### config.mk
export PLATFORM = asap7
export DESIGN_NAME = dbus_axil_bridge
export DESIGN_NICKNAME = d
export VERILOG_FILES = /design/src/rtl/dbus_axil_bridge.sv
export SDC_FILE = /design/constraint.sdc
export NUM_CORES = 1
export LEC_CHECK = 0
export BUFFER_PORTS_ARGS = -buffer_cell BUFx2_ASAP7_75t_R
export CAP_MARGIN = 0
export CORE_MARGIN = 1.5
export CORE_UTILIZATION = 35
export CORNER = BC
export CTS_CLUSTER_SIZE = 30
export DETAILED_ROUTE_END_ITERATION = 16
export HOLD_SLACK_MARGIN = 6.0
export PLACE_DENSITY = 0.64
export SLEW_MARGIN = 30
export SYNTH_ARGS = -nofsm -noshare
export SYNTH_HDL_FRONTEND = slang
export SYNTH_SLANG_ARGS = --single-unit
### constraint.sdc
# times in ps, capacitances in fF
create_clock -name clk_i -period 320 [get_ports clk_i]
set_input_delay 64 -clock clk_i [delete_from_list [all_inputs] [get_ports clk_i]]
set_output_delay 64 -clock clk_i [all_outputs]
set_load 0.5 [all_outputs]
### src/rtl/dbus_axil_bridge.sv
// LSU data-bus to AXI4-Lite bridge: one load or store in flight, 3 cycles from acceptance to DONE at best.
// The LSU is stalled from acceptance through the response; every master valid is held until its ready.
module dbus_axil_bridge #(
  parameter int XLEN   = 64,
  parameter int XBYTES = XLEN/8
) (
  input  logic              clk_i,
  input  logic              rst_ni,
  input  logic              req_wvalid_i,
  input  logic              req_arvalid_i,
  input  logic [XLEN-1:0]   req_addr_i,
  input  logic [XLEN-1:0]   req_wdata_i,
  input  logic [XBYTES-1:0] req_wstrb_i,
  output logic [XLEN-1:0]   rdata_o,
  output logic              stall_o,
  output logic              err_o,
  output logic              m_awvalid_o,
  input  logic              m_awready_i,
  output logic [XLEN-1:0]   m_awaddr_o,
  output logic              m_wvalid_o,
  input  logic              m_wready_i,
  output logic [XLEN-1:0]   m_wdata_o,
  output logic [XBYTES-1:0] m_wstrb_o,
  input  logic              m_bvalid_i,
  output logic              m_bready_o,
  input  logic [1:0]        m_bresp_i,
  output logic              m_arvalid_o,
  input  logic              m_arready_i,
  output logic [XLEN-1:0]   m_araddr_o,
  input  logic              m_rvalid_i,
  output logic              m_rready_o,
  input  logic [XLEN-1:0]   m_rdata_i,
  input  logic [1:0]        m_rresp_i
);

  typedef enum logic [2:0] {
    IDLE    = 3'd0,
    WR_REQ  = 3'd1,
    WR_RESP = 3'd2,
    RD_REQ  = 3'd3,
    RD_RESP = 3'd4,
    DONE    = 3'd5
  } state_e;

  typedef struct packed {
    logic [XLEN-1:0]   addr;
    logic [XLEN-1:0]   wdata;
    logic [XBYTES-1:0] wstrb;
  } req_t;

  state_e          state_q, state_d;
  req_t            req_q, req_d;
  logic            aw_vld_q, aw_vld_d;
  logic            w_vld_q, w_vld_d;
  logic            ar_vld_q, ar_vld_d;
  logic            aw_done_q, aw_done_d;
  logic            w_done_q, w_done_d;
  logic            err_q, err_d;
  logic [XLEN-1:0] rdata_q, rdata_d;

  logic aw_hs, w_hs, ar_hs;
  logic aw_ok, w_ok;
  logic req_any;

  assign aw_hs   = aw_vld_q & m_awready_i;
  assign w_hs    = w_vld_q & m_wready_i;
  assign ar_hs   = ar_vld_q & m_arready_i;
  // A channel counts as finished if it completed earlier or completes this cycle.
  assign aw_ok   = aw_done_q | aw_hs;
  assign w_ok    = w_done_q | w_hs;
  assign req_any = req_wvalid_i | req_arvalid_i;

  always_ff @(posedge clk_i or negedge rst_ni) begin
    if (!rst_ni) begin
      state_q <= IDLE;
    end else begin
      state_q <= state_d;
    end
  end

  always_comb begin
    state_d = state_q;
    case (state_q)
      IDLE: begin
        if (req_wvalid_i) begin
          state_d = WR_REQ;
        end else if (req_arvalid_i) begin
          state_d = RD_REQ;
        end
      end
      WR_REQ:  if (aw_ok && w_ok) state_d = WR_RESP;
      WR_RESP: if (m_bvalid_i) state_d = DONE;
      RD_REQ:  if (ar_hs) state_d = RD_RESP;
      RD_RESP: if (m_rvalid_i) state_d = DONE;
      DONE:    state_d = IDLE;
      default: state_d = IDLE;
    endcase
  end

  always_comb begin
    req_d     = req_q;
    aw_vld_d  = aw_vld_q;
    w_vld_d   = w_vld_q;
    ar_vld_d  = ar_vld_q;
    aw_done_d = aw_done_q;
    w_done_d  = w_done_q;
    err_d     = err_q;
    rdata_d   = rdata_q;
    case (state_q)
      IDLE: begin
        // Store has priority; a simultaneous load is simply not accepted.
        if (req_wvalid_i) begin
          req_d.addr  = req_addr_i;
          req_d.wdata = req_wdata_i;
          req_d.wstrb = req_wstrb_i;
          aw_vld_d    = 1'b1;
          w_vld_d     = 1'b1;
          aw_done_d   = 1'b0;
          w_done_d    = 1'b0;
          err_d       = 1'b0;
        end else if (req_arvalid_i) begin
          req_d.addr  = req_addr_i;
          req_d.wdata = '0;
          req_d.wstrb = '0;
          ar_vld_d    = 1'b1;
          err_d       = 1'b0;
        end
      end
      WR_REQ: begin
        if (aw_hs) begin
          aw_vld_d  = 1'b0;
          aw_done_d = 1'b1;
        end
        if (w_hs) begin
          w_vld_d  = 1'b0;
          w_done_d = 1'b1;
        end
      end
      WR_RESP: begin
        if (m_bvalid_i) err_d = |m_bresp_i;
      end
      RD_REQ: begin
        if (ar_hs) ar_vld_d = 1'b0;
      end
      RD_RESP: begin
        if (m_rvalid_i) begin
          rdata_d = m_rdata_i;
          err_d   = |m_rresp_i;
        end
      end
      DONE: begin
        aw_done_d = 1'b0;
        w_done_d  = 1'b0;
      end
      default: begin
        aw_vld_d = 1'b0;
        w_vld_d  = 1'b0;
        ar_vld_d = 1'b0;
      end
    endcase
  end

  always_ff @(posedge clk_i or negedge rst_ni) begin
    if (!rst_ni) begin
      req_q     <= '0;
      aw_vld_q  <= 1'b0;
      w_vld_q   <= 1'b0;
      ar_vld_q  <= 1'b0;
      aw_done_q <= 1'b0;
      w_done_q  <= 1'b0;
      err_q     <= 1'b0;
      rdata_q   <= '0;
    end else begin
      req_q     <= req_d;
      aw_vld_q  <= aw_vld_d;
      w_vld_q   <= w_vld_d;
      ar_vld_q  <= ar_vld_d;
      aw_done_q <= aw_done_d;
      w_done_q  <= w_done_d;
      err_q     <= err_d;
      rdata_q   <= rdata_d;
    end
  end

  always_comb begin
    // Gate the IDLE stall term with reset so a held request cannot stall the LSU while in reset.
    stall_o     = rst_ni & (((state_q == IDLE) & req_any) |
                            (state_q == WR_REQ) | (state_q == WR_RESP) |
                            (state_q == RD_REQ) | (state_q == RD_RESP));
    err_o       = (state_q == DONE) & err_q;
    m_awvalid_o = aw_vld_q;
    m_wvalid_o  = w_vld_q;
    m_arvalid_o = ar_vld_q;
    m_bready_o  = (state_q == WR_RESP);
    m_rready_o  = (state_q == RD_RESP);
    m_awaddr_o  = req_q.addr;
    m_araddr_o  = req_q.addr;
    m_wdata_o   = req_q.wdata;
    m_wstrb_o   = req_q.wstrb;
    rdata_o     = rdata_q;
  end

endmodule
== Yosys cells after proc, flatten, opt, wreduce, memory -nomap -nowiden ==
Cells that the tools add are included.
Widths: inputs -> output; s select.
Operators by class
  bitwise gates (word level): 15
  div/mod/pow operators: 0
  shift-type cells: 0
  magnitude comparators: 0
  muxes and demuxes: 28
  equal/unequal tests: 15
  $mul: 0
  reductions and logical operators: 18
  add/sub/neg operators: 0
Operator list (count)
  $mux 136: 2
  $mux 3: 6
  $ne 2x2->1 const B: 9
  $pmux 1 s3: 6
  $pmux 3 s5: 1
  $mux 1: 13
  $reduce_and 3->1: 4
  $reduce_and 4->1: 2
  $reduce_or 4->1: 2
  $or 1x1->1: 7
  $and 1x1->1: 6
  $eq 3x2->1 const B: 2
  $eq 3x3->1 const B: 2
  $reduce_bool 3->1: 2
  $reduce_and 5->1: 1
  $reduce_and 2->1: 2
  $reduce_or 2->1: 2
  $eq 3x1->1 const B: 1
  $logic_not 3->1: 1
  $ne 3x3->1 const B: 1
  $not 1->1: 2
  $reduce_bool 2->1: 1
  $logic_and 1x1->1: 1
Word-level totals
  register bits after elaboration: 209
  bits of input ports: 213
  logic and storage cells: 87
  bits in read-only memories: 0
  memories kept: 0
  output and inout port bits: 271
  memory bits (writable): 0
  bits in latches: 0

== Logic depth before layout (Yosys ltp) ==
Gate-level depths: netlist (run 1).
  word-level depth: 7
  mapped depth: 8
  depth with buffers taken out: 5

== Worst setup path before layout (run 1) ==
Ideal clock, no wire load.
  kind: flip-flop to output port
  start point: register state_q[1]
  end point: output port stall_o
  data arrival time: 124.4 ps
  slack: 131.6 ps
  required time: 256.0 ps
  stages on the path, launching flop included: 5
  buffers on the path: 1
  cell sequence: DFFASRHQNx1 > BUFx2 > NAND2x1 > OR4x1 > AND3x1
On the way
  word-level cells in the longest chain between the ends: 7
RTL lines
  start: declaration: line 51  | state_e state_q, state_d;
  start signal: assignment: line 77  | state_q <= state_d;
  $logic_not 3->1: line 187  | stall_o = rst_ni & (((state_q == IDLE) & req_any) |
  $and 1x1->1: line 187
  $or 1x1->1: line 187
  $or 1x1->1 (2 in series): line 188  | (state_q == WR_REQ) | (state_q == WR_RESP) |
  $or 1x1->1 (*): line 189  | (state_q == RD_REQ) | (state_q == RD_RESP));
  $and 1x1->1 (*): line 187
  end: declaration: line 15  | output logic stall_o,
Mark *: on every way between the ends. The rest lies on a longest branch, timed or not.

== Worst setup path in the final report (run 1) ==
  start point: register state_q[0]
  end point: output port stall_o
Same word-level chain as after synthesis.

==> results of run 1 <==
layout by cell type (no fill, tap or decap), types with 6 or more instances in the layout:
master / Yosys / routed
DFFASRHQNx1: 209 / 209
AND3x1: 6 / 6
AO32x1: 74 / 74
BUFx6f: 6 / 7
AO21x2: 56 / 56
TIEHIx1: 1 / 209
NOR2x1: 69 / 69
BUFx2: 98 / 633
BUFx8: 0 / 29
AND2x2: 65 / 65
BUFx3: 5 / 12
OA21x2: 8 / 8
AO21x1: 78 / 78
INVx1: 209 / 209
power by group through the flow:
stage	Combinational [uW]	Sequential [uW]	Clock [uW]
detailed placement	2240	1860	0
CTS	2290	1840	847
finish	2270	1840	833
global placement	2230	1860	0
global route	2400	1860	883
floorplan	1500	1840	0
tightest hold or removal path: stages:
cell     delay [ps]
BUFx2            11
NAND2x1           5
AO32x1           18
metrics by stage:
stage               utilization, %  cells  hold WS [ps]
floorplan                        -   1128         37.49
CTS                          50.37   1839         7.781
detailed placement           46.07   1655         38.94
global placement             46.07   1655         38.57
finish                       50.50   1842         12.99
global route                 50.50   1842         6.966
logic make-up after synthesis:
group,count (synthesis)
flops,209
other cells,1
buf+inv,329
compound gates,223
simple gates,158
worst max-delay path by stage:
| stage | start | end |
|---|---|---|
| 2_1_floorplan | state_q[1]$_DFFE_PN0P_ | stall_o |
| 3_3_place_gp | state_q[2]$_DFFE_PN0P_ | rdata_o[55]$_DFFE_PN0P_ |
| 3_5_place_dp | state_q[2]$_DFFE_PN0P_ | rdata_o[53]$_DFFE_PN0P_ |
| 4_1_cts | state_q[0]$_DFFE_PN0P_ | stall_o |
| 5_1_grt | state_q[0]$_DFFE_PN0P_ | stall_o |
| 6_report | state_q[0]$_DFFE_PN0P_ | stall_o |
routing by layer:
| layer | vias up | track usage [%] | wire [um] |
|---|---|---|---|
| M7 | - | 0 | 0 |
| M6 | 0 | 0 | 0 |
| M5 | 0 | 4.762 | 388 |
| M4 | 295 | 5.656 | 653 |
| M3 | 1010 | 16.54 | 1714 |
| M2 | 5889 | 18.88 | 1334 |
| M1 | 4153 | - | - |
layout make-up:
class,instances,area share (%)
clock inverter,3,0.1133
sequential,209,41.06
clock buffer,43,3.204
inverter,210,4.776
timing repair buffer,643,24.79
tap,144,2.176
multi-input combinational,381,19.14
tie,209,4.738
registers in the layout (all words and copies together), names as in the netlist:
| register | count |
|---|---|
| m_wvalid_o | 1 |
| err_q | 1 |
| m_wstrb_o | 8 |
| aw_done_q | 1 |
| m_arvalid_o | 1 |
| rdata_o | 64 |
| m_awvalid_o | 1 |
| m_araddr_o | 64 |
| state_q | 3 |
| m_wdata_o | 64 |
| w_done_q | 1 |
==> flow_summary.toml, run 1 <==
[placed_design]
pre_cts_ws_ps = 89.01
place.gp.congestion = 0.5772
detailed_place_hpwl_mm = 3.087
place.port_buffers = 483
dpl_cell_area_sq_um = 176.0

[timing]
finClkSkew_ps = 5.752
fin_crit_sh_pct = 88.48
setup-violations-final = 0
setup_ws_ps = 36.85
min_period_ps = 283.1
hold_viol_final = 0
fmax_mhz = 3532
drv_slew = 0
setup_tns_ps = 0
max_slew.worst_pin.slew_ps = 187.3
slew_headroom_pct = 41.45
grt_setup_unrepaired = "no"

[global_routing]
grt_pass1_vias = 10805
grt_pass1_wl_mm = 6.068
grt_max_degree = 78
track_usage_pct = 9.192
grt_overflow = 0

[critical_path]
required_ps = 256
worst_r2r_endpoint = "rdata_o[28]$_DFFE_PN0P_"
arrival_ps = 219
path_delay_family = "buffers and inverters"
critPathCaptureType = "output port"
cp_cell_sequence = "BUFx3, INVx1, OR4x1, AND3x1, BUFx2"
cp_slowest_stage_delay_ps = 39
critPathBufInv = 3
cp.depth = 5
slowest_stage = "DFFASRHQNx1"
r2r_start = "state_q[2]$_DFFE_PN0P_"
reg2regPathDepth = 6
crit_fanout = 15
path_class = "register to output port"
worst_setup_path_start_kind = "register"
r2r_setup_slack_ps = 71

[finish]
syn_to_final_growth_pct = 41.81
multi_input_area_sq_um = 36.93
fillers = 1882
stdcell_area_sq_um = 193.0
drive_above_1_share_pct = 48.29
seq_area_sq_um = 79.23
diodes = 0
nets = 1892

[drt]
dr.pass1.iters = 4
routed_wl_mm = 4.090
drc = 0
avgViaCountPerCell = 6.160
num_vias = 11347
wire_per_inst_um = 2.220
drt-initial-drc-count = 348
detail-route-antenna-nets = 0

[power]
combPwrFrac_pct = 45.9
netSwitchingPower_uw = 1594
intPower_uw = 3348
p_per_area_nw_per_um2 = 25610
vdd_ir_drop_max_mv = 4.804
leakage_uw = 0.08590
p_total_uw = 4942
power_switching_share_pct = 32.26
power.share.sequential_pct = 37.2
clkPwrFrac_pct = 16.9

[synth]
synth_ff_type = "DFFASRHQNx1"
synthArstFlopShare_pct = 100.0
avgSynthCellArea_sq_um = 0.1479
ys_seq_area_share_pct = 58.23
yosysWarnings = 1
synth_area_sq_um = 136.1
synth_comb_area_leader = "compound AO/OA/AOI/OAI gates"
yosysTopAreaCell = "DFFASRHQNx1"
synth-xor-area-share_pct = 0
synth_common_cells = "DFFASRHQNx1, INVx1, BUFx2, AO21x1, AO32x1"
netlist_instances = 920
synth_cell_types = 24
synth_seq_cells = 209
synth_top_area_share_pct = 58.23
synth_area_leaders = "DFFASRHQNx1, INVx1, AO32x1, BUFx2, AO21x1"
synthAdderAreaFrac_pct = 0
synth_compound_area_share_pct = 16.76
yosys.area_share.simple_pct = 10.38

[clocking]
cts-hold-fix-buffers = 138
cts_setup_buffers = 0
clkTransAtPathRegs_ps = 12
clk_path_buf_depth = 3
cts_resized = 0
cts_tree = "built"
clock_latency_ps = 74
cts_made_buffers = 25
cts_num_sinks = 209
cts_root_buf = "BUFx4"
cts_htree_levels = 1

[flow_run]
maxCapViolations = 0

[hold_path]
holdPathStages = 3
hold_class = "input port to register"
holdPathEnd = "m_arvalid_o$_DFFE_PN0P_"
holdCritStartpoint = "m_arready_i"

[floorplanning]
die_x_um = 22.72
num_io_pins = 484
die_area_sq_um = 516.0
start_util_pct = 35.61
rows = 72
core-area_sq_um = 382.1
die_h_um = 22.72

[run_status]
status = "completed"
Note: power is estimated with default switching activity, not from simulation.
==> run 2, diff against run 1 <==
--- a/config.mk
+++ b/config.mk
@@ -14,6 +14,7 @@
 export DETAILED_ROUTE_END_ITERATION = 16
 export HOLD_SLACK_MARGIN = 6.0
 export PLACE_DENSITY = 0.64
+export REMOVE_ABC_BUFFERS = 1
 export SLEW_MARGIN = 30
 export SYNTH_ARGS = -nofsm -noshare
 export SYNTH_HDL_FRONTEND = slang
==> run 2 against run 1 <==
  * Cell count is essentially flat
  * Worst setup slack worse by 16 ps
  * Clock skew decreased by 1.2 ps
  * Largest cell class unchanged
==> flow_summary.toml, run 2 (synthesized netlist as in run 1, its figures left out) <==
[clocking]
clock_latency_ps = 72
clkTransAtPathRegs_ps = 11
cts_root_buf = "BUFx4"
cts_tree = "built"
cts_num_sinks = 209
clk_path_buf_depth = 3
cts_made_buffers = 26
cts_setup_buffers = 0
cts_htree_levels = 1

[global_routing]
grt_pass1_vias = 10838
grt_pass1_wl_mm = 6.154
grt_max_degree = 85
grt_overflow = 0
track_usage_pct = 9.432

[power]
p_per_area_nw_per_um2 = 25870
vdd_ir_drop_max_mv = 5.685
leakage_uw = 0.08600

[floorplanning]
start_util_pct = 35.61
die_x_um = 22.72
die_area_sq_um = 516.0
core-area_sq_um = 382.1
num_io_pins = 484
die_h_um = 22.72
rows = 72

[finish]
drive_above_1_share_pct = 48.26
finish.utilization_pct = 50.53
layout_common_cells = "BUFx2, INVx1, DFFASRHQNx1, TIEHIx1, AO21x1"
stdcell_area_sq_um = 193.1
fillers = 1957
syn_to_final_growth_pct = 41.90
final_common_cell = "BUFx2"
nets = 1892
diodes = 0

[placed_design]
detailed_place_hpwl_mm = 3.093
dpl_cell_area_sq_um = 176.1
place.gp.congestion = 0.5580
place.port_buffers = 483

[drt]
drc = 0
dr.pass1.iters = 4
detail-route-antenna-nets = 0
wire_per_inst_um = 2.267
routed_wl_mm = 4.174
num_vias = 11398
avgViaCountPerCell = 6.191
drt-initial-drc-count = 269

[timing]
fmax_mhz = 3343
setup-violations-final = 0
min_period_ps = 299.1
drv_slew = 0
max_slew.worst_pin.slew_ps = 173.0
fin_crit_sh_pct = 93.47
slew_headroom_pct = 45.94
grt_setup_unrepaired = "no"
hold_viol_final = 0
setup_tns_ps = 0
finClkSkew_ps = 4.563

[critical_path]
critPathCaptureType = "output port"
slowest_stage = "DFFASRHQNx1"
path_class = "register to output port"
cp_cell_sequence = "BUFx3, NAND2x1, OR4x1, AND3x1, BUFx2"
critPathBufInv = 2
worst_setup_path_start_kind = "register"
cp_slowest_stage_delay_ps = 63
path_delay_family = "flip-flops"
required_ps = 256
crit_fanout = 9
arrival_ps = 235

[run_status]
status = "completed"

[flow_run]
maxCapViolations = 0

[hold_path]
hold_class = "input port to register"
## run 2: metal layers
layer / vias to the layer above / global-route usage [%] / routed length (um) / share of wire, %
M2: 5915 / 18.98 / 1319 / 32
M7: - / 0 / 0 / 0
M1: 4152 / - / - / -
M5: 2 / 5.145 / 431 / 10
M6: 0 / 0 / 4 / 0.096
M4: 363 / 4.569 / 541 / 13
M3: 966 / 18.05 / 1877 / 45
## run 2: report_power, final
part	switching, uW	internal (uW)
Combinational	1020	1240
Clock	354	530
Sequential	226	1620
## run 2: worst min-delay path, stage by stage
cell and delay [ps]:
BUFx2 11, NAND2x1 5, AO32x1 18
## run 2: through the flow
| step | hold slack (ps) | total power (uW) | cells | setup slack [ps] |
|---|---|---|---|---|
| floorplan | 37.49 | 3127 | 1009 | -195.2 |
| CTS | 8.592 | 5031 | 1841 | 17.06 |
| global route | 7.084 | 5201 | 1841 | 8.727 |
| detailed placement | 39.37 | 4101 | 1657 | 58.78 |
| finish | 14.15 | 4996 | 1841 | 20.90 |
| global placement | 39.47 | 4087 | 1657 | 59.61 |
## run 2: repair_timing
action                                  in CTS  in global routing
hold buffers                               138                  0
hold endpoints to repair                   144                  0
gates resized for setup                      0                  0
endpoints found under the setup margin       0                  0
## run 2: cell type report
cell class,instances,area (sq um),share of cell area [%]
repair buffers,642,47.49,24.60
clock buffers,45,6.794,3.519
multi-input cells,381,36.93,19.13
well taps,144,4.199,2.175
clock inverters,1,0.07290,0.03776
tie cells,209,9.142,4.735
flip-flops and latches,209,79.23,41.04
inverters,210,9.215,4.773
## run 2: final timing paths
check | from | endpoint | slack [ps] | depth (start not counted)
worst max-delay path | state_q[2]$_DFFE_PN0P_ | stall_o | 21 | 5
worst min-delay path | m_arready_i | m_arvalid_o$_DFFE_PN0P_ | 14 | 3
worst max register to register | state_q[2]$_DFFE_PN0P_ | rdata_o[11]$_DFFE_PN0P_ | 65 | 6
worst min register to register | err_q$_DFFE_PN0P_ | err_q$_DFFE_PN0P_ | 40 | 1
max in group asynchronous | rst_ni | m_wdata_o[30]$_DFFE_PN0P_ | 240 | 3
min in group asynchronous | rst_ni | m_araddr_o[50]$_DFFE_PN0P_ | 24 | 3
